Note: the PDK is modified. The flow below ran on ASAP7 with modified .lib files, in which the cells' delays, pin capacitances and power were randomly rescaled. The results are therefore not those of the original ASAP7. The other PDK files (.lef, .gds, wire RC) are unchanged.

<file path="src/rtl/motor_cmd_scheduler.sv">
// motor_cmd_scheduler
// Turns decoded motor commands (0-9) into safe H-bridge drive. Duty ramps
// toward a target at one LSB per RAMP_DIV clocks. A direction change first
// brakes to zero duty and then waits a dead-time dwell. Code 9 latches an
// emergency stop that only code 0 can clear.
//
// Ports:
//   FPGA_CLK1_50 - system clock
//   KEY          - synchronous active-high reset
//   cmd_valid    - command strobe from the decoder
//   command      - command code (0-9 valid, >9 flagged on cmd_err)
//   cmd_ready    - high when a non-estop command can be accepted
//   cmd_err      - one-cycle pulse after an accepted code >9
//   motor_en     - H-bridge enable
//   dir_l/dir_r  - per-side direction, 1 = forward
//   pwm          - shared PWM drive (registered)
//   duty         - currently applied duty
//   state        - FSM state (IDLE=0 RAMP=1 HOLD=2 BRAKE=3 DWELL=4 ESTOP=5)
module motor_cmd_scheduler #(
   parameter int         RAMP_DIV     = 50000,
   parameter int         DWELL_CYCLES = 5000000,
   parameter logic [7:0] DUTY_SLOW    = 8'd64,
   parameter logic [7:0] DUTY_MED     = 8'd128,
   parameter logic [7:0] DUTY_FAST    = 8'd224,
   parameter logic [7:0] DUTY_TURN    = 8'd96
) (
   input  logic       FPGA_CLK1_50,
   input  logic       KEY,
   input  logic       cmd_valid,
   input  logic [7:0] command,
   output logic       cmd_ready,
   output logic       cmd_err,
   output logic       motor_en,
   output logic       dir_l,
   output logic       dir_r,
   output logic       pwm,
   output logic [7:0] duty,
   output logic [2:0] state
);

   localparam int RW = $clog2(RAMP_DIV + 1);
   localparam int DW = $clog2(DWELL_CYCLES + 1);
   localparam logic [RW-1:0] RLAST = RW'(RAMP_DIV - 1);
   localparam logic [DW-1:0] DLAST = DW'(DWELL_CYCLES - 1);

   typedef enum logic [2:0] {
      S_IDLE  = 3'd0,
      S_RAMP  = 3'd1,
      S_HOLD  = 3'd2,
      S_BRAKE = 3'd3,
      S_DWELL = 3'd4,
      S_ESTOP = 3'd5
   } state_t;

   state_t          r_state, w_state_nxt;
   logic [7:0]      r_duty, w_duty_nxt;
   logic [7:0]      r_target, w_target_nxt;
   logic            r_dir_l, r_dir_r, w_dir_l_nxt, w_dir_r_nxt;
   logic            r_pend_l, r_pend_r, w_pend_l_nxt, w_pend_r_nxt;
   logic [7:0]      r_pend_tgt, w_pend_tgt_nxt;
   logic [RW-1:0]   r_rcnt, w_rcnt_nxt;
   logic [DW-1:0]   r_dcnt, w_dcnt_nxt;
   logic            r_en, w_en_nxt;
   logic            r_err;
   logic [7:0]      r_pcnt;
   logic            r_pwm;

   logic            w_ready;
   logic            w_accept;
   logic            w_cmd_ok;
   logic            w_estop;
   logic            w_estop_clr;
   logic            w_err;
   logic            w_tick;
   logic            w_same;
   logic            w_c_l, w_c_r;
   logic [7:0]      w_c_tgt;
   logic [7:0]      w_tgt_eff;
   logic [7:0]      w_step;

   // One LSB toward the target; equal values hold, so no overshoot or wrap.
   function automatic logic [7:0] step_toward(input logic [7:0] cur,
                                              input logic [7:0] tgt);
      if (cur < tgt)      return cur + 8'd1;
      else if (cur > tgt) return cur - 8'd1;
      else                return cur;
   endfunction

   // Command decode. Code 0 keeps the present directions so it never
   // looks like a direction change.
   always_comb begin
      w_c_l   = r_dir_l;
      w_c_r   = r_dir_r;
      w_c_tgt = 8'd0;
      case (command)
         8'd1: begin w_c_l = 1'b1; w_c_r = 1'b1; w_c_tgt = DUTY_SLOW; end
         8'd2: begin w_c_l = 1'b1; w_c_r = 1'b1; w_c_tgt = DUTY_MED;  end
         8'd3: begin w_c_l = 1'b1; w_c_r = 1'b1; w_c_tgt = DUTY_FAST; end
         8'd4: begin w_c_l = 1'b0; w_c_r = 1'b0; w_c_tgt = DUTY_SLOW; end
         8'd5: begin w_c_l = 1'b0; w_c_r = 1'b0; w_c_tgt = DUTY_MED;  end
         8'd6: begin w_c_l = 1'b0; w_c_r = 1'b0; w_c_tgt = DUTY_FAST; end
         8'd7: begin w_c_l = 1'b0; w_c_r = 1'b1; w_c_tgt = DUTY_TURN; end
         8'd8: begin w_c_l = 1'b1; w_c_r = 1'b0; w_c_tgt = DUTY_TURN; end
         default: ;
      endcase
   end

   assign w_ready     = (r_state == S_IDLE) || (r_state == S_RAMP) ||
                        (r_state == S_HOLD);
   assign w_accept    = cmd_valid && w_ready && (command != 8'd9);
   assign w_cmd_ok    = w_accept && (command <= 8'd8);
   assign w_err       = w_accept && (command > 8'd9);
   assign w_estop     = cmd_valid && (command == 8'd9);
   assign w_estop_clr = cmd_valid && (command == 8'd0) && (r_state == S_ESTOP);
   assign w_tick      = (r_rcnt == RLAST);
   assign w_same      = (w_c_l == r_dir_l) && (w_c_r == r_dir_r);

   // Next-state / datapath logic
   always_comb begin
      w_state_nxt    = r_state;
      w_duty_nxt     = r_duty;
      w_target_nxt   = r_target;
      w_dir_l_nxt    = r_dir_l;
      w_dir_r_nxt    = r_dir_r;
      w_pend_l_nxt   = r_pend_l;
      w_pend_r_nxt   = r_pend_r;
      w_pend_tgt_nxt = r_pend_tgt;
      w_dcnt_nxt     = '0;
      w_rcnt_nxt     = '0;
      w_en_nxt       = 1'b0;
      // A command arriving with a ramp tick steers that same step.
      w_tgt_eff      = w_cmd_ok ? w_c_tgt : r_target;
      w_step         = step_toward(r_duty, w_tgt_eff);

      case (r_state)
         S_IDLE: begin
            w_duty_nxt = 8'd0;
            if (w_cmd_ok && (command != 8'd0)) begin
               if (w_same) begin
                  w_target_nxt = w_c_tgt;
                  w_state_nxt  = S_RAMP;
               end else begin
                  w_pend_l_nxt   = w_c_l;
                  w_pend_r_nxt   = w_c_r;
                  w_pend_tgt_nxt = w_c_tgt;
                  w_state_nxt    = S_DWELL;
               end
            end
         end
         S_RAMP, S_HOLD: begin
            if (w_cmd_ok && !w_same) begin
               w_pend_l_nxt   = w_c_l;
               w_pend_r_nxt   = w_c_r;
               w_pend_tgt_nxt = w_c_tgt;
               w_state_nxt    = (r_duty != 8'd0) ? S_BRAKE : S_DWELL;
            end else begin
               w_target_nxt = w_tgt_eff;
               if (r_state == S_HOLD) begin
                  if (w_cmd_ok) w_state_nxt = S_RAMP;
               end else if (w_tick) begin
                  w_duty_nxt = w_step;
                  if (w_step == w_tgt_eff)
                     w_state_nxt = (w_tgt_eff == 8'd0) ? S_IDLE : S_HOLD;
               end
            end
         end
         S_BRAKE: begin
            if (w_tick) begin
               w_duty_nxt = step_toward(r_duty, 8'd0);
               if (w_duty_nxt == 8'd0) w_state_nxt = S_DWELL;
            end
         end
         S_DWELL: begin
            w_duty_nxt = 8'd0;
            if (r_dcnt == DLAST) begin
               w_dir_l_nxt  = r_pend_l;
               w_dir_r_nxt  = r_pend_r;
               w_target_nxt = r_pend_tgt;
               w_state_nxt  = (r_pend_tgt != 8'd0) ? S_RAMP : S_IDLE;
            end else begin
               w_dcnt_nxt = r_dcnt + DW'(1);
            end
         end
         S_ESTOP: begin
            w_duty_nxt = 8'd0;
            if (w_estop_clr) w_state_nxt = S_IDLE;
         end
         default: w_state_nxt = S_IDLE;
      endcase

      // Emergency stop beats any ramp step or command in the same cycle.
      if (w_estop) begin
         w_state_nxt  = S_ESTOP;
         w_duty_nxt   = 8'd0;
         w_target_nxt = 8'd0;
      end

      // Ramp divider restarts on every entry into RAMP or BRAKE.
      if ((w_state_nxt == r_state) &&
          ((r_state == S_RAMP) || (r_state == S_BRAKE)))
         w_rcnt_nxt = w_tick ? '0 : r_rcnt + RW'(1);

      w_en_nxt = (w_state_nxt == S_RAMP) || (w_state_nxt == S_HOLD) ||
                 (w_state_nxt == S_BRAKE);
   end

   always_ff @(posedge FPGA_CLK1_50) begin
      if (KEY) begin
         r_state    <= S_IDLE;
         r_duty     <= 8'd0;
         r_target   <= 8'd0;
         r_dir_l    <= 1'b1;
         r_dir_r    <= 1'b1;
         r_pend_l   <= 1'b1;
         r_pend_r   <= 1'b1;
         r_pend_tgt <= 8'd0;
         r_rcnt     <= '0;
         r_dcnt     <= '0;
         r_en       <= 1'b0;
         r_err      <= 1'b0;
         r_pcnt     <= 8'd0;
         r_pwm      <= 1'b0;
      end else begin
         r_state    <= w_state_nxt;
         r_duty     <= w_duty_nxt;
         r_target   <= w_target_nxt;
         r_dir_l    <= w_dir_l_nxt;
         r_dir_r    <= w_dir_r_nxt;
         r_pend_l   <= w_pend_l_nxt;
         r_pend_r   <= w_pend_r_nxt;
         r_pend_tgt <= w_pend_tgt_nxt;
         r_rcnt     <= w_rcnt_nxt;
         r_dcnt     <= w_dcnt_nxt;
         r_en       <= w_en_nxt;
         r_err      <= w_err;
         r_pcnt     <= r_pcnt + 8'd1;
         r_pwm      <= r_en && (r_pcnt < r_duty);
      end
   end

   assign cmd_ready = w_ready;
   assign cmd_err   = r_err;
   assign motor_en  = r_en;
   assign dir_l     = r_dir_l;
   assign dir_r     = r_dir_r;
   assign pwm       = r_pwm;
   assign duty      = r_duty;
   assign state     = r_state;

endmodule

</file>
<file path="config.mk">
export PLATFORM = asap7
export DESIGN_NAME = motor_cmd_scheduler
export DESIGN_NICKNAME = d
export VERILOG_FILES = /design/src/rtl/motor_cmd_scheduler.sv
export SDC_FILE = /design/constraint.sdc
export NUM_CORES = 1
export LEC_CHECK = 0
export CAP_MARGIN = 20
export CORE_MARGIN = 1.5
export CORE_UTILIZATION = 60
export CORNER = TC
export CTS_CLUSTER_SIZE = 16
export DETAILED_ROUTE_END_ITERATION = 10
export DONT_BUFFER_PORTS = 1
export GPL_ROUTABILITY_DRIVEN = 0
export GPL_TIMING_DRIVEN = 0
export PLACE_DENSITY_LB_ADDON = 0.25
export SYNTH_ARGS = -nofsm -noshare
export SYNTH_HDL_FRONTEND = slang
export SYNTH_SLANG_ARGS = --single-unit
export TC_NLDM_LIB_FILES = /design/modified/asap7sc7p5t_AO_RVT_TT_nldm_211120.lib /design/modified/asap7sc7p5t_INVBUF_RVT_TT_nldm_220122.lib /design/modified/asap7sc7p5t_OA_RVT_TT_nldm_211120.lib /design/modified/asap7sc7p5t_SIMPLE_RVT_TT_nldm_211120.lib /design/modified/asap7sc7p5t_SEQ_RVT_TT_nldm_220123.lib
</file>
<file path="constraint.sdc">
# times in ps, capacitances in fF
create_clock -name FPGA_CLK1_50 -period 1123 [get_ports FPGA_CLK1_50]
set_input_delay 112.3 -clock FPGA_CLK1_50 [delete_from_list [all_inputs] [get_ports FPGA_CLK1_50]]
set_output_delay 112.3 -clock FPGA_CLK1_50 [all_outputs]
set_load 2 [all_outputs]
</file>
<file path="asap7_excerpts/config.mk">
# Excerpt of asap7/config.mk
# The design's config.mk overrides what is set with ?=.
export DONT_USE_CELLS          = *x1p*_ASAP7* *xp*_ASAP7*
export DONT_USE_CELLS          += SDF* ICG*
export MIN_ROUTING_LAYER       ?= M2
export MIN_CLK_ROUTING_LAYER   ?= M4
export MAX_ROUTING_LAYER       ?= M7
</file>
<file path="asap7_excerpts/tech.lef">
# Excerpt of asap7/lef/asap7_tech_1x_201209.lef
LAYER M2
  TYPE ROUTING ;
  DIRECTION HORIZONTAL ;
  WIDTH 0.018 ;
  PITCH 0.045 0.036 ;
END M2
LAYER M3
  TYPE ROUTING ;
  DIRECTION VERTICAL ;
  PITCH 0.036 ;
  WIDTH 0.018 ;
END M3
LAYER M4
  TYPE ROUTING ;
  DIRECTION HORIZONTAL ;
  PITCH 0.048 ;
  WIDTH 0.024 ;
END M4
LAYER M5
  TYPE ROUTING ;
  DIRECTION VERTICAL ;
  PITCH 0.048 ;
  WIDTH 0.024 ;
END M5
LAYER M6
  TYPE ROUTING ;
  DIRECTION HORIZONTAL ;
  PITCH 0.064 ;
  WIDTH 0.032 ;
END M6
LAYER M7
  TYPE ROUTING ;
  DIRECTION VERTICAL ;
  PITCH 0.064 ;
  WIDTH 0.032 ;
  TYPE ROUTING ;
  DIRECTION VERTICAL ;
END M7
# Excerpt of asap7/lef/asap7sc7p5t_28_R_1x_220121a.lef
SITE asap7sc7p5t
  CLASS CORE ;
  SIZE 0.054 BY 0.270 ;
END asap7sc7p5t
</file>
<file path="asap7_excerpts/setRC.tcl">
# Excerpt of asap7/setRC.tcl
# kohm/um and fF/um, for estimates until the routed wires are extracted.
set_layer_rc -layer M2 -resistance 4.62311E-02 -capacitance 1.84542E-01
set_layer_rc -layer M3 -resistance 3.63251E-02 -capacitance 1.53955E-01
set_layer_rc -layer M4 -resistance 2.03083E-02 -capacitance 1.89434E-01
set_layer_rc -layer M5 -resistance 1.93005E-02 -capacitance 1.71593E-01
set_layer_rc -layer M6 -resistance 1.18619E-02 -capacitance 1.76146E-01
set_layer_rc -layer M7 -resistance 1.25311E-02 -capacitance 1.47030E-01
set_wire_rc -signal -resistance 3.23151E-02 -capacitance 1.73323E-01
set_wire_rc -clock -resistance 5.13971E-02 -capacitance 1.44549E-01
</file>
<file path="asap7_excerpts/modified/cells.lib">
/* Modified .lib (not the original ASAP7 values) */
/* An excerpt, not the whole library; the values are the modified ones that the flow read. It holds,
   for a selection of cell families, the type with the most total area after synthesis of the first
   run. It also covers part of the worst setup path after synthesis of the first run. Some of that
   path's arcs have their delay table, with only the index points near the path's slews and loads.
   Where several tables fit an arc's edges, the slowest sets its delay; tables that set no delay on
   this path are left out. The other tables are samples, cut to their first index points. All files
   have the units and conditions of the first. Everything else is left out. */
/* /design/modified/asap7sc7p5t_AO_RVT_TT_nldm_211120.lib (modified) */
library (asap7sc7p5t_AO_RVT_TT_nldm_211120) {
  delay_model : table_lookup;
  capacitive_load_unit (1,ff);
  leakage_power_unit : "1pW";
  time_unit : "1ps";
  voltage_unit : "1V";
  input_threshold_pct_fall : 50;
  input_threshold_pct_rise : 50;
  nom_voltage : 0.7;
  output_threshold_pct_fall : 50;
  output_threshold_pct_rise : 50;
  slew_lower_threshold_pct_fall : 10;
  slew_lower_threshold_pct_rise : 10;
  slew_upper_threshold_pct_fall : 90;
  slew_upper_threshold_pct_rise : 90;
  lu_table_template (delay_template_7x7_x1) {
    variable_1 : input_net_transition;
    variable_2 : total_output_net_capacitance;
  }
  cell (AO21x1_ASAP7_75t_R) {
    area : 0.08748;
    leakage_power () {
      value : 226.893;
    }
    pin (Y) {
      direction : output;
      function : "(A1 * A2) + (B)";
      max_capacitance : 46.08;
      timing () {
        related_pin : "A1";
        timing_sense : positive_unate;
        timing_type : combinational;
        cell_rise (delay_template_7x7_x1) {
          index_1 ("5, 10");
          index_2 ("0.72, 1.44");
          values ( \
            "15.6505, 18.7223", \
            "16.6904, 19.7607" \
          );
        }
      }
    }
    pin (A1) {
      direction : input;
      capacitance : 0.594947;
      rise_capacitance : 0.594947;
      fall_capacitance : 0.585803;
    }
    pin (A2) {
      direction : input;
      capacitance : 0.609921;
      rise_capacitance : 0.609921;
      fall_capacitance : 0.609483;
    }
    pin (B) {
      direction : input;
      capacitance : 0.610689;
      rise_capacitance : 0.604026;
      fall_capacitance : 0.610689;
    }
  }
}
/* /design/modified/asap7sc7p5t_INVBUF_RVT_TT_nldm_220122.lib (modified) */
library (asap7sc7p5t_INVBUF_RVT_TT_nldm_211120) {
  lu_table_template (delay_template_7x7_x1) {
    variable_1 : input_net_transition;
    variable_2 : total_output_net_capacitance;
  }
  cell (BUFx2_ASAP7_75t_R) {
    area : 0.0729;
    leakage_power () {
      value : 165.075;
    }
    pin (Y) {
      direction : output;
      function : "A";
      max_capacitance : 92.16;
    }
    pin (A) {
      direction : input;
      capacitance : 0.512908;
      rise_capacitance : 0.512908;
      fall_capacitance : 0.512861;
    }
  }
  cell (BUFx6f_ASAP7_75t_R) {
    area : 0.1458;
    pin (Y) {
      direction : output;
      function : "A";
      max_capacitance : 184.32;
      timing () {
        related_pin : "A";
        timing_sense : positive_unate;
        timing_type : combinational;
        cell_fall (delay_template_7x7_x1) {
          index_1 ("10, 20");
          index_2 ("2.88, 5.76, 11.52");
          values ( \
            "21.3998, 24.1228, 28.6814", \
            "25.7251, 28.4095, 32.9685" \
          );
        }
      }
    }
    pin (A) {
      direction : input;
      capacitance : 1.15476;
      rise_capacitance : 1.15362;
      fall_capacitance : 1.15476;
    }
  }
  cell (INVx1_ASAP7_75t_R) {
    area : 0.04374;
    leakage_power () {
      value : 63.4369;
    }
    pin (Y) {
      direction : output;
      function : "!A";
      max_capacitance : 46.08;
      timing () {
        related_pin : "A";
        timing_sense : negative_unate;
        timing_type : combinational;
        cell_rise (delay_template_7x7_x1) {
          index_1 ("5, 10");
          index_2 ("0.72, 1.44, 2.88");
          values ( \
            "7.18344, 10.2349, 16.1985", \
            "9.04733, 12.0805, 18.0054" \
          );
        }
      }
    }
    pin (A) {
      direction : input;
      capacitance : 0.812106;
      rise_capacitance : 0.812106;
      fall_capacitance : 0.811738;
    }
  }
}
/* /design/modified/asap7sc7p5t_OA_RVT_TT_nldm_211120.lib (modified) */
library (asap7sc7p5t_OA_RVT_TT_nldm_211120) {
  lu_table_template (delay_template_7x7_x1) {
    variable_1 : input_net_transition;
    variable_2 : total_output_net_capacitance;
  }
  cell (OA31x2_ASAP7_75t_R) {
    area : 0.2187;
    pin (Y) {
      direction : output;
      function : "(A1 * B1) + (A2 * B1) + (A3 * B1)";
      max_capacitance : 92.16;
      timing () {
        related_pin : "A1";
        timing_sense : positive_unate;
        timing_type : combinational;
        cell_rise (delay_template_7x7_x1) {
          index_1 ("20, 40, 80");
          index_2 ("1.44, 2.88");
          values ( \
            "35.4323, 39.8447", \
            "42.6184, 47.0122", \
            "53.7448, 58.2091" \
          );
        }
      }
    }
    pin (A1) {
      direction : input;
      capacitance : 1.17274;
      rise_capacitance : 1.1512;
      fall_capacitance : 1.17274;
    }
    pin (A2) {
      direction : input;
      capacitance : 1.1788;
      rise_capacitance : 1.15942;
      fall_capacitance : 1.1788;
    }
    pin (A3) {
      direction : input;
      capacitance : 1.41464;
      rise_capacitance : 1.41464;
      fall_capacitance : 1.41269;
    }
    pin (B1) {
      direction : input;
      capacitance : 0.667394;
      rise_capacitance : 0.667394;
      fall_capacitance : 0.657085;
    }
  }
  cell (OAI21x1_ASAP7_75t_R) {
    area : 0.11664;
    leakage_power () {
      value : 254.955;
    }
    pin (Y) {
      direction : output;
      function : "(!A1 * !A2) + (!B)";
      max_capacitance : 46.08;
    }
    pin (A1) {
      direction : input;
      capacitance : 1.47949;
      rise_capacitance : 1.47949;
      fall_capacitance : 1.45908;
    }
    pin (A2) {
      direction : input;
      capacitance : 1.26682;
      rise_capacitance : 1.26682;
      fall_capacitance : 1.26672;
    }
    pin (B) {
      direction : input;
      capacitance : 1.66342;
      rise_capacitance : 1.66057;
      fall_capacitance : 1.66342;
    }
  }
}
/* /design/modified/asap7sc7p5t_SIMPLE_RVT_TT_nldm_211120.lib (modified) */
library (asap7sc7p5t_SIMPLE_RVT_TT_nldm_211120) {
  lu_table_template (delay_template_7x7_x1) {
    variable_1 : input_net_transition;
    variable_2 : total_output_net_capacitance;
  }
  power_lut_template (power_template_7x7_x1) {
    variable_1 : input_transition_time;
    variable_2 : total_output_net_capacitance;
  }
  cell (AND3x1_ASAP7_75t_R) {
    area : 0.08748;
    leakage_power () {
      value : 107.813;
    }
    pin (Y) {
      direction : output;
      function : "(A * B * C)";
      max_capacitance : 46.08;
      internal_power () {
        related_pin : "C";
        rise_power (power_template_7x7_x1) {
          index_1 ("5, 10, 20");
          index_2 ("0.72, 1.44, 2.88");
          values ( \
            "0.0788428, 0.0822821, 0.0859786", \
            "0.0762502, 0.0795318, 0.0832505", \
            "0.0724279, 0.0754053, 0.0772525" \
          );
        }
      }
    }
    pin (A) {
      direction : input;
      capacitance : 0.607448;
      rise_capacitance : 0.606775;
      fall_capacitance : 0.607448;
    }
    pin (B) {
      direction : input;
      capacitance : 0.569605;
      rise_capacitance : 0.569605;
      fall_capacitance : 0.557334;
    }
    pin (C) {
      direction : input;
      capacitance : 0.568859;
      rise_capacitance : 0.568859;
      fall_capacitance : 0.555455;
    }
  }
  cell (AND3x2_ASAP7_75t_R) {
    area : 0.10206;
    pin (Y) {
      direction : output;
      function : "(A * B * C)";
      max_capacitance : 92.16;
      timing () {
        related_pin : "B";
        timing_sense : positive_unate;
        timing_type : combinational;
        cell_rise (delay_template_7x7_x1) {
          index_1 ("5, 10, 20, 40");
          index_2 ("1.44, 2.88, 5.76");
          values ( \
            "35.7171, 41.1215, 50.1073", \
            "37.1962, 42.6118, 51.5995", \
            "40.1673, 45.5599, 54.5396", \
            "45.8048, 51.2223, 60.2063" \
          );
        }
      }
    }
    pin (A) {
      direction : input;
      capacitance : 0.608172;
      rise_capacitance : 0.606841;
      fall_capacitance : 0.608172;
    }
    pin (B) {
      direction : input;
      capacitance : 0.567329;
      rise_capacitance : 0.567329;
      fall_capacitance : 0.55555;
    }
    pin (C) {
      direction : input;
      capacitance : 0.601637;
      rise_capacitance : 0.601637;
      fall_capacitance : 0.589022;
    }
  }
  cell (MAJx2_ASAP7_75t_R) {
    area : 0.13122;
    leakage_power () {
      value : 348.055;
    }
    pin (Y) {
      direction : output;
      function : "(A * B) + (A * C) + (B * C)";
      max_capacitance : 92.16;
      timing () {
        related_pin : "A";
        timing_sense : positive_unate;
        timing_type : combinational;
        cell_rise (delay_template_7x7_x1) {
          index_1 ("5, 10, 20");
          index_2 ("1.44, 2.88, 5.76");
          values ( \
            "20.7162, 24.3922, 30.6338", \
            "22.1264, 25.7951, 32.0364", \
            "25.2186, 28.873, 35.1135" \
          );
        }
      }
    }
    pin (A) {
      direction : input;
      capacitance : 0.705189;
      rise_capacitance : 0.70476;
      fall_capacitance : 0.705189;
    }
    pin (B) {
      direction : input;
      capacitance : 1.3307;
      rise_capacitance : 1.32015;
      fall_capacitance : 1.3307;
    }
    pin (C) {
      direction : input;
      capacitance : 1.13163;
      rise_capacitance : 1.13163;
      fall_capacitance : 1.13065;
    }
  }
  cell (NAND2x1_ASAP7_75t_R) {
    area : 0.08748;
    leakage_power () {
      value : 201.63;
    }
    pin (Y) {
      direction : output;
      function : "(!A) + (!B)";
      max_capacitance : 46.08;
      timing () {
        related_pin : "A";
        timing_sense : negative_unate;
        timing_type : combinational;
        cell_rise (delay_template_7x7_x1) {
          index_1 ("5, 10");
          index_2 ("0.72, 1.44, 2.88");
          values ( \
            "7.99037, 10.2728, 14.7246", \
            "9.31123, 11.6686, 16.1055" \
          );
        }
      }
      internal_power () {
        related_pin : "B";
        rise_power (power_template_7x7_x1) {
          index_1 ("5, 10");
          index_2 ("0.72, 1.44, 2.88");
          values ( \
            "0.178383, 0.185479, 0.191227", \
            "0.171366, 0.176925, 0.183356" \
          );
        }
      }
    }
    pin (A) {
      direction : input;
      capacitance : 1.32685;
      rise_capacitance : 1.32685;
      fall_capacitance : 1.27832;
    }
    pin (B) {
      direction : input;
      capacitance : 1.32704;
      rise_capacitance : 1.32505;
      fall_capacitance : 1.32704;
    }
  }
  cell (NOR2x1_ASAP7_75t_R) {
    area : 0.08748;
    leakage_power () {
      value : 143.61;
    }
    pin (Y) {
      direction : output;
      function : "(!A * !B)";
      max_capacitance : 46.08;
    }
    pin (A) {
      direction : input;
      capacitance : 0.991346;
      rise_capacitance : 0.954106;
      fall_capacitance : 0.991346;
    }
    pin (B) {
      direction : input;
      capacitance : 1.00701;
      rise_capacitance : 1.00701;
      fall_capacitance : 1.00456;
    }
  }
  cell (NOR3x2_ASAP7_75t_R) {
    area : 0.2916;
    pin (Y) {
      direction : output;
      function : "(!A * !B * !C)";
      max_capacitance : 92.16;
      timing () {
        related_pin : "C";
        timing_sense : negative_unate;
        timing_type : combinational;
        cell_rise (delay_template_7x7_x1) {
          index_1 ("10, 20, 40, 80");
          index_2 ("1.44, 2.88");
          values ( \
            "19.6049, 23.7996", \
            "22.8764, 27.2201", \
            "27.2188, 32.1361", \
            "32.6164, 38.5155" \
          );
        }
      }
    }
    pin (A) {
      direction : input;
      capacitance : 2.63622;
      rise_capacitance : 2.63622;
      fall_capacitance : 2.62846;
    }
    pin (B) {
      direction : input;
      capacitance : 2.5781;
      rise_capacitance : 2.4772;
      fall_capacitance : 2.5781;
    }
    pin (C) {
      direction : input;
      capacitance : 2.37826;
      rise_capacitance : 2.2663;
      fall_capacitance : 2.37826;
    }
  }
  cell (OR3x1_ASAP7_75t_R) {
    area : 0.08748;
    leakage_power () {
      value : 218.318;
    }
    pin (Y) {
      direction : output;
      function : "(A) + (B) + (C)";
      max_capacitance : 46.08;
    }
    pin (A) {
      direction : input;
      capacitance : 0.727556;
      rise_capacitance : 0.727556;
      fall_capacitance : 0.724977;
    }
    pin (B) {
      direction : input;
      capacitance : 0.680266;
      rise_capacitance : 0.666344;
      fall_capacitance : 0.680266;
    }
    pin (C) {
      direction : input;
      capacitance : 0.680618;
      rise_capacitance : 0.665397;
      fall_capacitance : 0.680618;
    }
  }
  cell (OR4x1_ASAP7_75t_R) {
    area : 0.10206;
    pin (Y) {
      direction : output;
      function : "(A) + (B) + (C) + (D)";
      max_capacitance : 46.08;
      timing () {
        related_pin : "B";
        timing_sense : positive_unate;
        timing_type : combinational;
        cell_fall (delay_template_7x7_x1) {
          index_1 ("20, 40");
          index_2 ("2.88, 5.76");
          values ( \
            "48.6806, 59.8363", \
            "53.3947, 64.538" \
          );
        }
      }
    }
    pin (A) {
      direction : input;
      capacitance : 0.733295;
      rise_capacitance : 0.733295;
      fall_capacitance : 0.728773;
    }
    pin (B) {
      direction : input;
      capacitance : 0.678782;
      rise_capacitance : 0.665521;
      fall_capacitance : 0.678782;
    }
    pin (C) {
      direction : input;
      capacitance : 0.673766;
      rise_capacitance : 0.660546;
      fall_capacitance : 0.673766;
    }
    pin (D) {
      direction : input;
      capacitance : 0.697695;
      rise_capacitance : 0.682394;
      fall_capacitance : 0.697695;
    }
  }
  cell (XNOR2x2_ASAP7_75t_R) {
    area : 0.16038;
    leakage_power () {
      value : 390.286;
    }
    pin (Y) {
      direction : output;
      function : "(A * B) + (!A * !B)";
      max_capacitance : 92.16;
      timing () {
        related_pin : "B";
        timing_sense : negative_unate;
        timing_type : combinational;
        when : "!A";
        cell_rise (delay_template_7x7_x1) {
          index_1 ("20, 40");
          index_2 ("1.44, 2.88, 5.76");
          values ( \
            "45.1566, 49.7178, 58.0106", \
            "51.9832, 56.5403, 64.8296" \
          );
        }
      }
    }
    pin (A) {
      direction : input;
      capacitance : 0.962928;
      rise_capacitance : 0.958709;
      fall_capacitance : 0.962928;
    }
    pin (B) {
      direction : input;
      capacitance : 0.930945;
      rise_capacitance : 0.930945;
      fall_capacitance : 0.827412;
    }
  }
}
/* /design/modified/asap7sc7p5t_SEQ_RVT_TT_nldm_220123.lib (modified) */
library (asap7sc7p5t_SEQ_RVT_TT_nldm_220123) {
  lu_table_template (delay_template_7x7) {
    variable_1 : input_net_transition;
    variable_2 : total_output_net_capacitance;
  }
  power_lut_template (passive_power_template_7x1) {
    variable_1 : input_transition_time;
  }
  cell (DFFHQNx1_ASAP7_75t_R) {
    area : 0.2916;
    leakage_power () {
      value : 330.821;
    }
    pin (QN) {
      direction : output;
      function : "IQN";
      max_capacitance : 46.08;
      timing () {
        related_pin : "CLK";
        timing_sense : non_unate;
        timing_type : rising_edge;
        cell_rise (delay_template_7x7) {
          index_1 ("5, 10, 20");
          index_2 ("0.72, 1.44");
          values ( \
            "36.1019, 39.854", \
            "37.4307, 41.1871", \
            "39.9396, 43.697" \
          );
        }
      }
    }
    pin (CLK) {
      direction : input;
      capacitance : 0.607662;
      rise_capacitance : 0.607318;
      fall_capacitance : 0.607662;
      internal_power () {
        when : "(!D * !QN)";
        fall_power (passive_power_template_7x1) {
          index_1 ("5, 10");
          values ( \
            "0.504977, 0.501956" \
          );
        }
      }
    }
    pin (D) {
      direction : input;
      capacitance : 0.715292;
      rise_capacitance : 0.715292;
      fall_capacitance : 0.711304;
    }
    ff (IQN,IQNN) {
      clocked_on : "CLK";
      next_state : "!D";
    }
  }
}
</file>
The following results are with the modified .lib, not the original.
* Cells and area after synthesis of the first run, for the excerpt's cell types
** Instances and area
- DFFHQNx1 :: count 76, area 22.162 um^2
- AND3x1 :: count 56, area 4.899 um^2
- NAND2x1 :: count 39, area 3.412 um^2
- XNOR2x2 :: count 20, area 3.208 um^2
- AO21x1 :: count 35, area 3.062 um^2
- OAI21x1 :: count 25, area 2.916 um^2
- OR3x1 :: count 31, area 2.712 um^2
- INVx1 :: count 53, area 2.318 um^2
- NOR2x1 :: count 18, area 1.575 um^2
- BUFx2 :: count 15, area 1.094 um^2
- MAJx2 :: count 8, area 1.050 um^2
- OA31x2 :: count 4, area 0.875 um^2
- OR4x1 :: count 5, area 0.510 um^2
- BUFx6f :: count 3, area 0.437 um^2
- NOR3x2 :: count 1, area 0.292 um^2
- AND3x2 :: count 2, area 0.204 um^2
- types not in the excerpt (31) :: count 199, area 23.474 um^2
- all cells :: count 590, area 74.198 um^2

* Worst setup path after synthesis of the first run, arc by arc
OpenSTA, ideal clock, no wires.
** Start of the path
- Path kind :: input to register
- Arrival at the input port :: 112.3 ps
** Arcs
- BUFx3 :: arc A to Y, edge in and out fall to fall, slew at the input 0.0 ps, fanout 7, output load 6.12 fF, cell delay 25.8 ps
- OA31x2 :: arc A2 to Y, edge in and out fall to fall, slew at the input 22.1 ps, fanout 1, output load 0.62 fF, cell delay 28.6 ps
- OR5x1 :: arc E to Y, edge in and out fall to fall, slew at the input 11.6 ps, fanout 1, output load 1.15 fF, cell delay 50.1 ps
- BUFx6f :: arc A to Y, edge in and out fall to fall, slew at the input 19.7 ps, fanout 8, output load 9.43 fF, cell delay 31.2 ps
- AND2x2 :: arc B to Y, edge in and out fall to fall, slew at the input 18.7 ps, fanout 3, output load 3.21 fF, cell delay 35.3 ps
- XNOR2x2 :: arc B to Y, edge in and out fall to rise, slew at the input 20.1 ps, fanout 2, output load 2.23 fF, cell delay 47.7 ps
- OA21x2 :: arc B to Y, edge in and out rise to rise, slew at the input 22.8 ps, fanout 5, output load 5.06 fF, cell delay 37.7 ps
- AND3x2 :: arc B to Y, edge in and out rise to rise, slew at the input 30.5 ps, fanout 5, output load 3.47 fF, cell delay 50.4 ps
- OR3x2 :: arc A to Y, edge in and out rise to rise, slew at the input 30.3 ps, fanout 2, output load 1.74 fF, cell delay 23.8 ps
- AND3x2 :: arc B to Y, edge in and out rise to rise, slew at the input 12.0 ps, fanout 3, output load 2.67 fF, cell delay 42.4 ps
- NOR3x1 :: arc B to Y, edge in and out rise to fall, slew at the input 27.2 ps, fanout 1, output load 0.68 fF, cell delay 24.4 ps
- OR4x1 :: arc B to Y, edge in and out fall to fall, slew at the input 29.6 ps, fanout 2, output load 3.16 fF, cell delay 52.0 ps
- NOR3x2 :: arc C to Y, edge in and out fall to rise, slew at the input 30.8 ps, fanout 2, output load 1.93 fF, cell delay 26.8 ps
- OA31x2 :: arc A1 to Y, edge in and out rise to rise, slew at the input 30.0 ps, fanout 1, output load 0.72 fF, cell delay 36.8 ps
** End of the path
- Data arrival time :: 625.4 ps
- Data required time :: 1107.4 ps
- Path slack :: 481.9 ps

The following results are with the modified .lib, not the original.
==> results of run 1 <==
==> worst paths after layout <==
path	start	endpoint	slack, ps	cells after the start
worst max register to register	state[1]	motor_en	519	14
worst min-delay path	r_pend_l	r_pend_l	55	2
worst max-delay path	state[1]	motor_en	519	14
worst min register to register	r_pend_l	r_pend_l	55	2
==> cells in the mapped netlist, types with 2 or more instances <==
master,number
AND2x2,41
AND3x1,56
AND3x2,2
AND4x1,12
AND5x1,4
AO21x1,35
AO221x1,11
AO31x2,3
AO32x1,3
AOI211x1,4
AOI21x1,6
BUFx2,15
BUFx3,9
BUFx4f,3
BUFx6f,3
DFFHQNx1,76
INVx1,53
MAJx2,8
NAND2x1,39
NAND3x1,3
NOR2x1,18
NOR3x1,2
OA211x2,20
OA21x2,21
OA22x2,4
OA31x2,4
OAI21x1,25
OAI22x1,3
OR2x2,17
OR3x1,31
OR4x1,5
OR5x1,5
XNOR2x1,5
XNOR2x2,20
XOR2x2,12
==> logic make-up (layout without fill, tap and decap cells) <==
| group | count (synthesis) | in the layout | share of synthesized area |
|---|---|---|---|
| AO/OA/AOI/OAI | 143 | 143 | 0.2297 |
| buffers and inverters | 84 | 99 | 0.07074 |
| flip-flops | 76 | 76 | 0.2987 |
| AND/OR/NAND/NOR | 242 | 242 | 0.3058 |
| adder cells (fa/ha/maj) | 8 | 8 | 0.01415 |
| XOR/XNOR | 37 | 37 | 0.08096 |
==> worst register-to-register path, stage by stage, from the launching register on <==
cell	delay [ps]
DFFHQNx1	44
BUFx3	36
NOR2x1	25
OR5x1	50
BUFx6f	33
AND2x2	42
XNOR2x2	51
OA21x2	39
AND3x2	55
OR3x2	26
AND3x2	44
NOR3x1	26
OR4x1	55
NOR3x2	31
OA31x2	38
==> sequential cells by signal, summed over array words and instances (netlist names) <==
signal      cells
state           3
r_pcnt          8
motor_en        1
cmd_err         1
pwm             1
r_pend_tgt      3
duty            8
r_target        8
dir_l           1
r_pend_r        1
r_rcnt         16
r_pend_l        1
dir_r           1
r_dcnt         23
==> power by group through the flow <==
stage               registers [uW]  logic, uW  clock network (uW)
global route                  71.1       17.6                58.6
detailed placement            74.3       16.8                   0
CTS                           71.1       16.8                56.0
global placement              74.3       16.6                   0
finish                        71.1       17.0                55.3
floorplan                     74.2       15.2                   0
==> cell type report <==
type,count,area (sq um)
Buffer,31,2.931
Clock buffer,12,1.443
Clock inverter,3,0.2624
Fill cell,601,41.32
Inverter,53,2.318
Multi-Input combinational cell,430,46.79
Sequential cell,76,22.16
Tap cell,80,2.333
==> routing by layer <==
layer / part of all wire / up-vias
M7: 0 / -
M6: 0 / 0
M5: 0.026 / 2
M4: 0.14 / 31
M3: 0.47 / 350
M2: 0.36 / 2821
M1: - / 2088
==> per-stage QoR <==
step / power [uW] / cell area [sq um]
final: 143.4 / 78.24
after CTS: 143.9 / 78.24
after detailed placement: 91.08 / 76.53
after global placement: 90.89 / 76.53
after floorplan: 89.41 / 74.20
after global routing: 147.2 / 78.24
==> flow_summary.toml, run 1 <==
[drt]
finalWirelength_um = 1445
dr.first_iter.drc_count = 104
wl_m3_um = 684
ant_nets = 0
dr_wl_m4_um = 198
first_pass_iters = 4
vias = 5292
vias_per_cell = 7.726
drc = 0
wl_m2_um = 523
wl_per_cell_um = 2.109

[cts]
htreeDepth = 3
post-cts-setup-buffer-count = 0
cts_buffers = 9
cts.sinks = 76
path_clk_slew_ps = 32
root_buffer = "BUFx4"
insertion_delay_ps = 80
cts_resized = 0
tritoncts = "done"
cts_max_path_buffers = 2
cts_hold_buf = 0

[cells_and_area]
layout_commonest_cell = "DFFHQNx1"
final_util = 0.6544
fin_nets = 612
area_growth_pct = 5.443
antennaDiodeCount = 0
finalNonFillerCells = 685
final_cell_mix = "76 x DFFHQNx1, 56 x AND3x1, 53 x INVx1"
drive_above_1_share = 0.3438

[power_and_ir_drop]
combPwrFrac = 0.119
p_seq_frac = 0.496
netSwitchingFraction = 0.3059
clkPwrFrac = 0.386
peakVddDrop_mv = 1.038
power.switching_uw = 43.87
power_density_nw_per_um2 = 1833
power.internal_uw = 99.40
p_leak_uw = 0.1299

[yosys]
async_flop_share = 0
ys.flop_type = "DFFHQNx1"
netlist_area_sq_um = 74.20
synth-seq-area-share = 0.2987
synth_top_area_frac = 0.2987
synth.area.top_cells = "DFFHQNx1 30%, AND3x1 6.6%, AND2x2 4.8%, NAND2x1 4.6%, XNOR2x2 4.3%"
ys_warn_count = 1
synth.avg_cell_area_sq_um = 0.1258
syn-instance-count = 590
ys_seq_elements = 76
synth.distinct_cells = 47
yosysTopAreaCell = "DFFHQNx1"
synth_nets = 601

[critical_path]
crit_fanout = 9
max_stage_delay_ps = 55
critPathSlowestCell = "OR4x1"
crit_type = "register to register"
critical_path_required_ps = 1192
cp-end-kind = "register"
path_cells = "BUFx3, NOR2x1, OR5x1, BUFx6f, AND2x2, XNOR2x2, OA21x2, AND3x2, OR3x2, AND3x2, NOR3x1, OR4x1, NOR3x2, OA31x2"
worstPathArrival_ps = 673
path_buf_inv = 2
critPathTopFamily = "simple AND/OR/NAND/NOR gates"
start_kind = "register"
critPathMostFrequentCell = "AND3x2"

[sta]
max_freq_mhz = 1656
setup_viol = 0
fin_crit_sh = 0.5379
tightestPinTransition_ps = 103.7
period_needed_ps = 604.0
worst_hold_slack_ps = 54.99
rsz0062_at_grt = "no"
fin_ws_ps = 519.0
maxSlewViolCount = 0
hold_viol = 0
fin_skew_ps = 5.309
tns_ps = 0
max-slew-margin-rel = 0.6759

[die]
die_h_um = 14.12
ioPinCount = 28
rows = 40
die_x_um = 14.12
initial_utilization = 0.6206
dieArea_sq_um = 199.4
core_area_sq_um = 119.6

[placement]
dpl.hpwl_um = 1095
portBuffers = 0
place_ws_ps = 449.6
dpl.cell_count = 670

[global_routing]
m2_usage = 0.1995
grt_start_max_net_pins = 13
gr-usage-m3 = 0.1740
grt_busiest_layer = "M2"
grt_pass1_wl_um = 2313
grt-ovfl-total = 0
grt.total_usage = 0.08915
grtUsagem4 = 0.03808
grt_pass1_vias = 4836

[job]
drv_cap = 0

[min_path]
min_path_type = "register to register"

[status]
status = "finished, final reports clean"
Note: power is estimated with default switching activity, not from simulation.
==> inputs of run 2 (changes only) <==
Settings changed: CORE_UTILIZATION 60 to 58.
Clock period 1123 ps to 550 ps, I/O delays scaled along.
The following results are with the modified .lib, not the original.
==> run 2 against run 1 <==
The flow now finishes with violations (negative setup slack). Setup slack worse by 530 ps. Largest cell class unchanged. Clock-buffer cell count up 1. Non-clock buffer count up 18. Global-route usage down 0.20 points. Utilization down 1.0 points. Sequential cell count unchanged.
==> flow_summary.toml, run 2 (synthesized netlist as in run 1, its figures left out) <==
[critical_path]
start_kind = "register"
crit_type = "register to register"
worstPathArrival_ps = 632
r2r_cells = 14
path_cells = "NOR2x2, OR5x1, BUFx6f, AO21x2, NAND3x2, AND4x2, AND3x4, BUFx6f, OR3x1, OAI21x1, AO221x1, OR5x2, NOR3x2, OA31x2"
critical_path_required_ps = 623
r2r_setup_slack_ps = -9
crit_fanout = 8
cp-end-kind = "register"
critPathMostFrequentCell = "BUFx6f"
critPathSlowestCell = "AND4x2"
max_stage_delay_ps = 71

[die]
ioPinCount = 28
core_area_sq_um = 124.9
initial_utilization = 0.5939
die_h_um = 14.31
rows = 41
dieArea_sq_um = 204.8
die_x_um = 14.31

[cells_and_area]
final_util = 0.6442
antennaDiodeCount = 0
area_growth_pct = 8.469
drive_above_1_share = 0.3702
fin_nets = 630
largest_register_ffs = 23
fin_area_sq_um = 80.48
top_regs = "r_dcnt (23), r_rcnt (16)"
layout_commonest_cell = "DFFHQNx1"
final_cell_mix = "76 x DFFHQNx1, 55 x AND3x1, 52 x INVx1"
top_register = "r_dcnt"

[sta]
setup_viol = 3
maxSlewViolCount = 0
fin_crit_sh = 1.016
max-slew-margin-rel = 0.6530
rsz0062_at_grt = "yes"
fin_skew_ps = 5.271
max_freq_mhz = 1790
fin_ws_ps = -8.629
hold_viol = 0
tightestPinTransition_ps = 111.1
period_needed_ps = 558.6

[drt]
finalWirelength_um = 1502
ant_nets = 0
dr.first_iter.drc_count = 127
wl_per_cell_um = 2.127
vias_per_cell = 7.754
first_pass_iters = 4
drc = 0
vias = 5474

[placement]
place_ws_ps = -62.27
postPlaceCellArea_sq_um = 76.69
portBuffers = 0
dpl.hpwl_um = 1120

[power_and_ir_drop]
combPwrFrac = 0.126
power.switching_uw = 91.19
netSwitchingFraction = 0.3077
peakVddDrop_mv = 2.587
clkPwrFrac = 0.384
power.internal_uw = 205.0
p_leak_uw = 0.1355
p_total_uw = 296.3
power_density_nw_per_um2 = 3682
p_seq_frac = 0.490

[cts]
cts_hold_buf = 0
cts_max_path_buffers = 2
insertion_delay_ps = 80
cts.sinks = 76
tritoncts = "done"
root_buffer = "BUFx4"
path_clk_slew_ps = 33
cts_buffers = 9
htreeDepth = 3

[status]
status = "finished with violations"
violations = "negative setup slack"

[global_routing]
grt.total_usage = 0.08715
grt-ovfl-total = 0
grt_pass1_wl_um = 2370
grt_pass1_vias = 4971
grt_start_max_net_pins = 13

[min_path]
min_path_type = "input port to register"
holdPathStages = 2

[job]
drv_cap = 0
[run 2: final timing paths]
path                 start       end
setup reg to reg  state[0]  motor_en
hold / removal         KEY     dir_l
setup / recovery  state[0]  motor_en
hold reg to reg   r_pend_l  r_pend_l
[run 2: worst max-delay path: cells and delay by family, from the launching register on]
family / cells / cell delay, ps
buffers and inverters: 2 / 56
AO/OA/AOI/OAI: 4 / 121
flip-flops: 1 / 55
AND/OR/NAND/NOR: 8 / 313
[run 2: power by group through the flow]
stage	clock network [uW]	registers (uW)	logic, uW
2_1_floorplan	0	152	31.2
3_3_place_gp	0	152	34.1
3_5_place_dp	0	152	34.5
4_1_cts	116	145	35.5
5_1_grt	121	145	38.3
6_report	114	145	37.2
[run 2: metal layers]
| layer | routed length (um) | share of wire | GRT usage | up-vias |
|---|---|---|---|---|
| M1 | - | - | - | 2121 |
| M2 | 546 | 0.36 | 0.2045 | 2927 |
| M3 | 706 | 0.47 | 0.1644 | 382 |
| M4 | 203 | 0.14 | 0.03100 | 44 |
| M5 | 45 | 0.030 | 0.02616 | 0 |
| M6 | 0 | 0 | 0 | 0 |
| M7 | 0 | 0 | 0 | - |
[run 2: cell type report]
| class | instances | area, sq um |
|---|---|---|
| inverter | 53 | 2.333 |
| clock buffer | 13 | 1.473 |
| tap | 82 | 2.391 |
| sequential | 76 | 22.16 |
| timing repair buffer | 20 | 1.808 |
| buffer | 29 | 2.799 |
| fill | 671 | 44.45 |
| multi-input combinational | 430 | 47.25 |
| clock inverter | 3 | 0.2624 |
[run 2: stage by stage]
stage	instances	TNS (ps)	hold WS [ps]
5_1_grt	706	-43.09	0.5502
2_1_floorplan	590	-57.39	53.13
3_3_place_gp	672	-208.6	54.97
6_report	706	-15.99	5.107
3_5_place_dp	672	-220.1	54.31
4_1_cts	703	-12.15	2.490
[run 2: timing repair]
action	in CTS	in global routing
pin swaps	13	6
setup buffers	15	5
gates resized for setup	7	3
setup endpoints to repair	5	14
==> inputs of run 3 (changes only) <==
Settings changed: CORE_UTILIZATION 58 to 59, CTS_BUF_LIST from default to BUFx2_ASAP7_75t_R.
The following results are with the modified .lib, not the original.
==> run 3 against run 2 <==
The run still ends with negative setup slack unresolved. Clock skew is 4.3 ps higher. Fmax is 1.2% lower. Routed wire length is 0.33% lower. Non-clock buffer count is 1 lower. Cell area is 0.87% lower. Sequential share of layout area is 0.24 points higher. Worst hold slack better by 7.4 ps. Power is 8.5% lower. Combinational power is 4% lower. Utilization is 0.057 points higher.
==> flow_summary.toml, run 3 (synthesized netlist as in run 1, its figures left out) <==
[cts]
cts_max_path_buffers = 2
root_buffer = "BUFx2"
insertion_delay_ps = 86
cts.sinks = 76
cts_buffers = 9
tritoncts = "done"
path_clk_slew_ps = 56
htreeDepth = 3

[die]
dieArea_sq_um = 202.0
core_area_sq_um = 123.7
die_h_um = 14.21
rows = 41
die_x_um = 14.21
initial_utilization = 0.5996
ioPinCount = 28

[global_routing]
grt_start_max_net_pins = 17
grt_pass1_wl_um = 2394
grt.total_usage = 0.09264
grt-ovfl-total = 0
grt_pass1_vias = 4982

[critical_path]
r2r_setup_slack_ps = -16
start_kind = "register"
path_buf_inv = 1
r2r_cells = 13
max_stage_delay_ps = 69
cp-end-kind = "register"
critPathTopFamily = "simple AND/OR/NAND/NOR gates"
regToRegEndpoint = "motor_en"
worstPathArrival_ps = 638
r2r_start = "state[0]"
critical_path_required_ps = 622
critPathSlowestCell = "AND4x2"
crit_fanout = 8
crit_type = "register to register"
path_cells = "NOR2x2, OR5x1, BUFx6f, AO21x2, NAND3x2, AND4x2, AND3x4, OA21x2, AOI21x1, XNOR2x1, OR5x2, NOR3x2, OA31x2"

[drt]
dr.first_iter.drc_count = 197
first_pass_iters = 3
vias = 5435
wl_per_cell_um = 2.123
vias_per_cell = 7.709
ant_nets = 0
drc = 0
finalWirelength_um = 1497

[sta]
fin_skew_ps = 9.522
max-slew-margin-rel = 0.6544
max_freq_mhz = 1768
period_needed_ps = 565.5
maxSlewViolCount = 0
fin_ws_ps = -15.55
setup_viol = 2
rsz0062_at_grt = "yes"
hold_viol = 0
tightestPinTransition_ps = 110.6
tns_ps = -17.22
worst_hold_slack_ps = 12.49
fin_crit_sh = 1.028

[cells_and_area]
final_util = 0.6448
n_fill_cell = 681
final_cell_mix = "76 x DFFHQNx1, 55 x AND3x1, 52 x INVx1"
fin_area_sq_um = 79.78
top_register = "r_dcnt"
largest_register_ffs = 23
drive_above_1_share = 0.3692
regArea_sq_um = 22.16
antennaDiodeCount = 0
layout_commonest_cell = "DFFHQNx1"
top_regs = "r_dcnt (23), r_rcnt (16)"
area_growth_pct = 7.526
fin_nets = 629
multiInputGateArea_sq_um = 47.25

[power_and_ir_drop]
power_density_nw_per_um2 = 3397
power.internal_uw = 180.4
netSwitchingFraction = 0.3337
power.switching_uw = 90.45
p_leak_uw = 0.1339
clkPwrFrac = 0.334
combPwrFrac = 0.131
p_seq_frac = 0.535
peakVddDrop_mv = 2.561

[job]
drv_cap = 0

[min_path]
holdPathStages = 2
worst_hold_path.endpoint = "cmd_err"
hold_start = "cmd_valid"
min_path_type = "input port to register"

[placement]
portBuffers = 0
place_ws_ps = -63.49
postPlaceCellArea_sq_um = 76.69
dpl.hpwl_um = 1115

[status]
status = "finished with violations"
violations = "negative setup slack"
run 3: changes by cell type in the layout (fill, tap and decap cells not counted):
cell and change:
BUFx4 -9, BUFx6f -1, BUFx5 -3, BUFx2 +13, BUFx3 -1, BUFx10 -1, INVx2 +1
run 3: power groups by stage:
| stage | clock, uW | sequential [uW] | combinational (uW) |
|---|---|---|---|
| after CTS | 92.0 | 145 | 35.1 |
| after detailed placement | 0 | 152 | 34.4 |
| after global placement | 0 | 152 | 34.1 |
| after global routing | 97.1 | 145 | 36.8 |
| after floorplan | 0 | 152 | 31.2 |
| final | 90.4 | 145 | 35.6 |
run 3: area by class of cell:
cell class | count | share of cell area
Clock inverter | 4 | 0.004020
Tap cell | 82 | 0.02997
Multi-Input combinational cell | 430 | 0.5923
Clock buffer | 12 | 0.01096
Buffer | 29 | 0.03509
Timing Repair Buffer | 19 | 0.02065
Sequential cell | 76 | 0.2778
Inverter | 53 | 0.02924
run 3: worst register-to-register path, stage delays in order (launching register included):
cell	delay [ps]
DFFHQNx1	59
NOR2x2	23
OR5x1	47
BUFx6f	32
AO21x2	40
NAND3x2	18
AND4x2	69
AND3x4	55
OA21x2	31
AOI21x1	17
XNOR2x1	37
OR5x2	62
NOR3x2	27
OA31x2	35
run 3: stage by stage:
stage	total power, uW	cells
2_1_floorplan	182.7	590
3_3_place_gp	185.7	672
3_5_place_dp	186.0	672
4_1_cts	272.1	703
5_1_grt	279.1	705
6_report	271.0	705
run 3: worst max-delay path by stage:
| stage | from | to | cells past startpoint |
|---|---|---|---|
| after floorplan | command[0] | motor_en | 14 |
| after global placement | command[6] | motor_en | 13 |
| after detailed placement | command[6] | motor_en | 14 |
| after CTS | state[1] | motor_en | 14 |
| after global routing | state[0] | motor_en | 13 |
| final | state[0] | motor_en | 13 |
run 3: timing repair:
item / CTS / global route
hold endpoints to repair: 2 / 0
hold buffers: 1 / 0
resized for setup: 8 / 1
pin swaps: 13 / 6
endpoints found under the setup margin: 7 / 4
setup buffers: 15 / 3
run 3: routing by layer:
metal	GRT usage	routed length (um)	vias to the layer above
M1	-	-	2122
M2	0.2142	561	2960
M3	0.1859	729	326
M4	0.02952	178	27
M5	0.02087	27	0
M6	0	0	0
M7	0	0	-
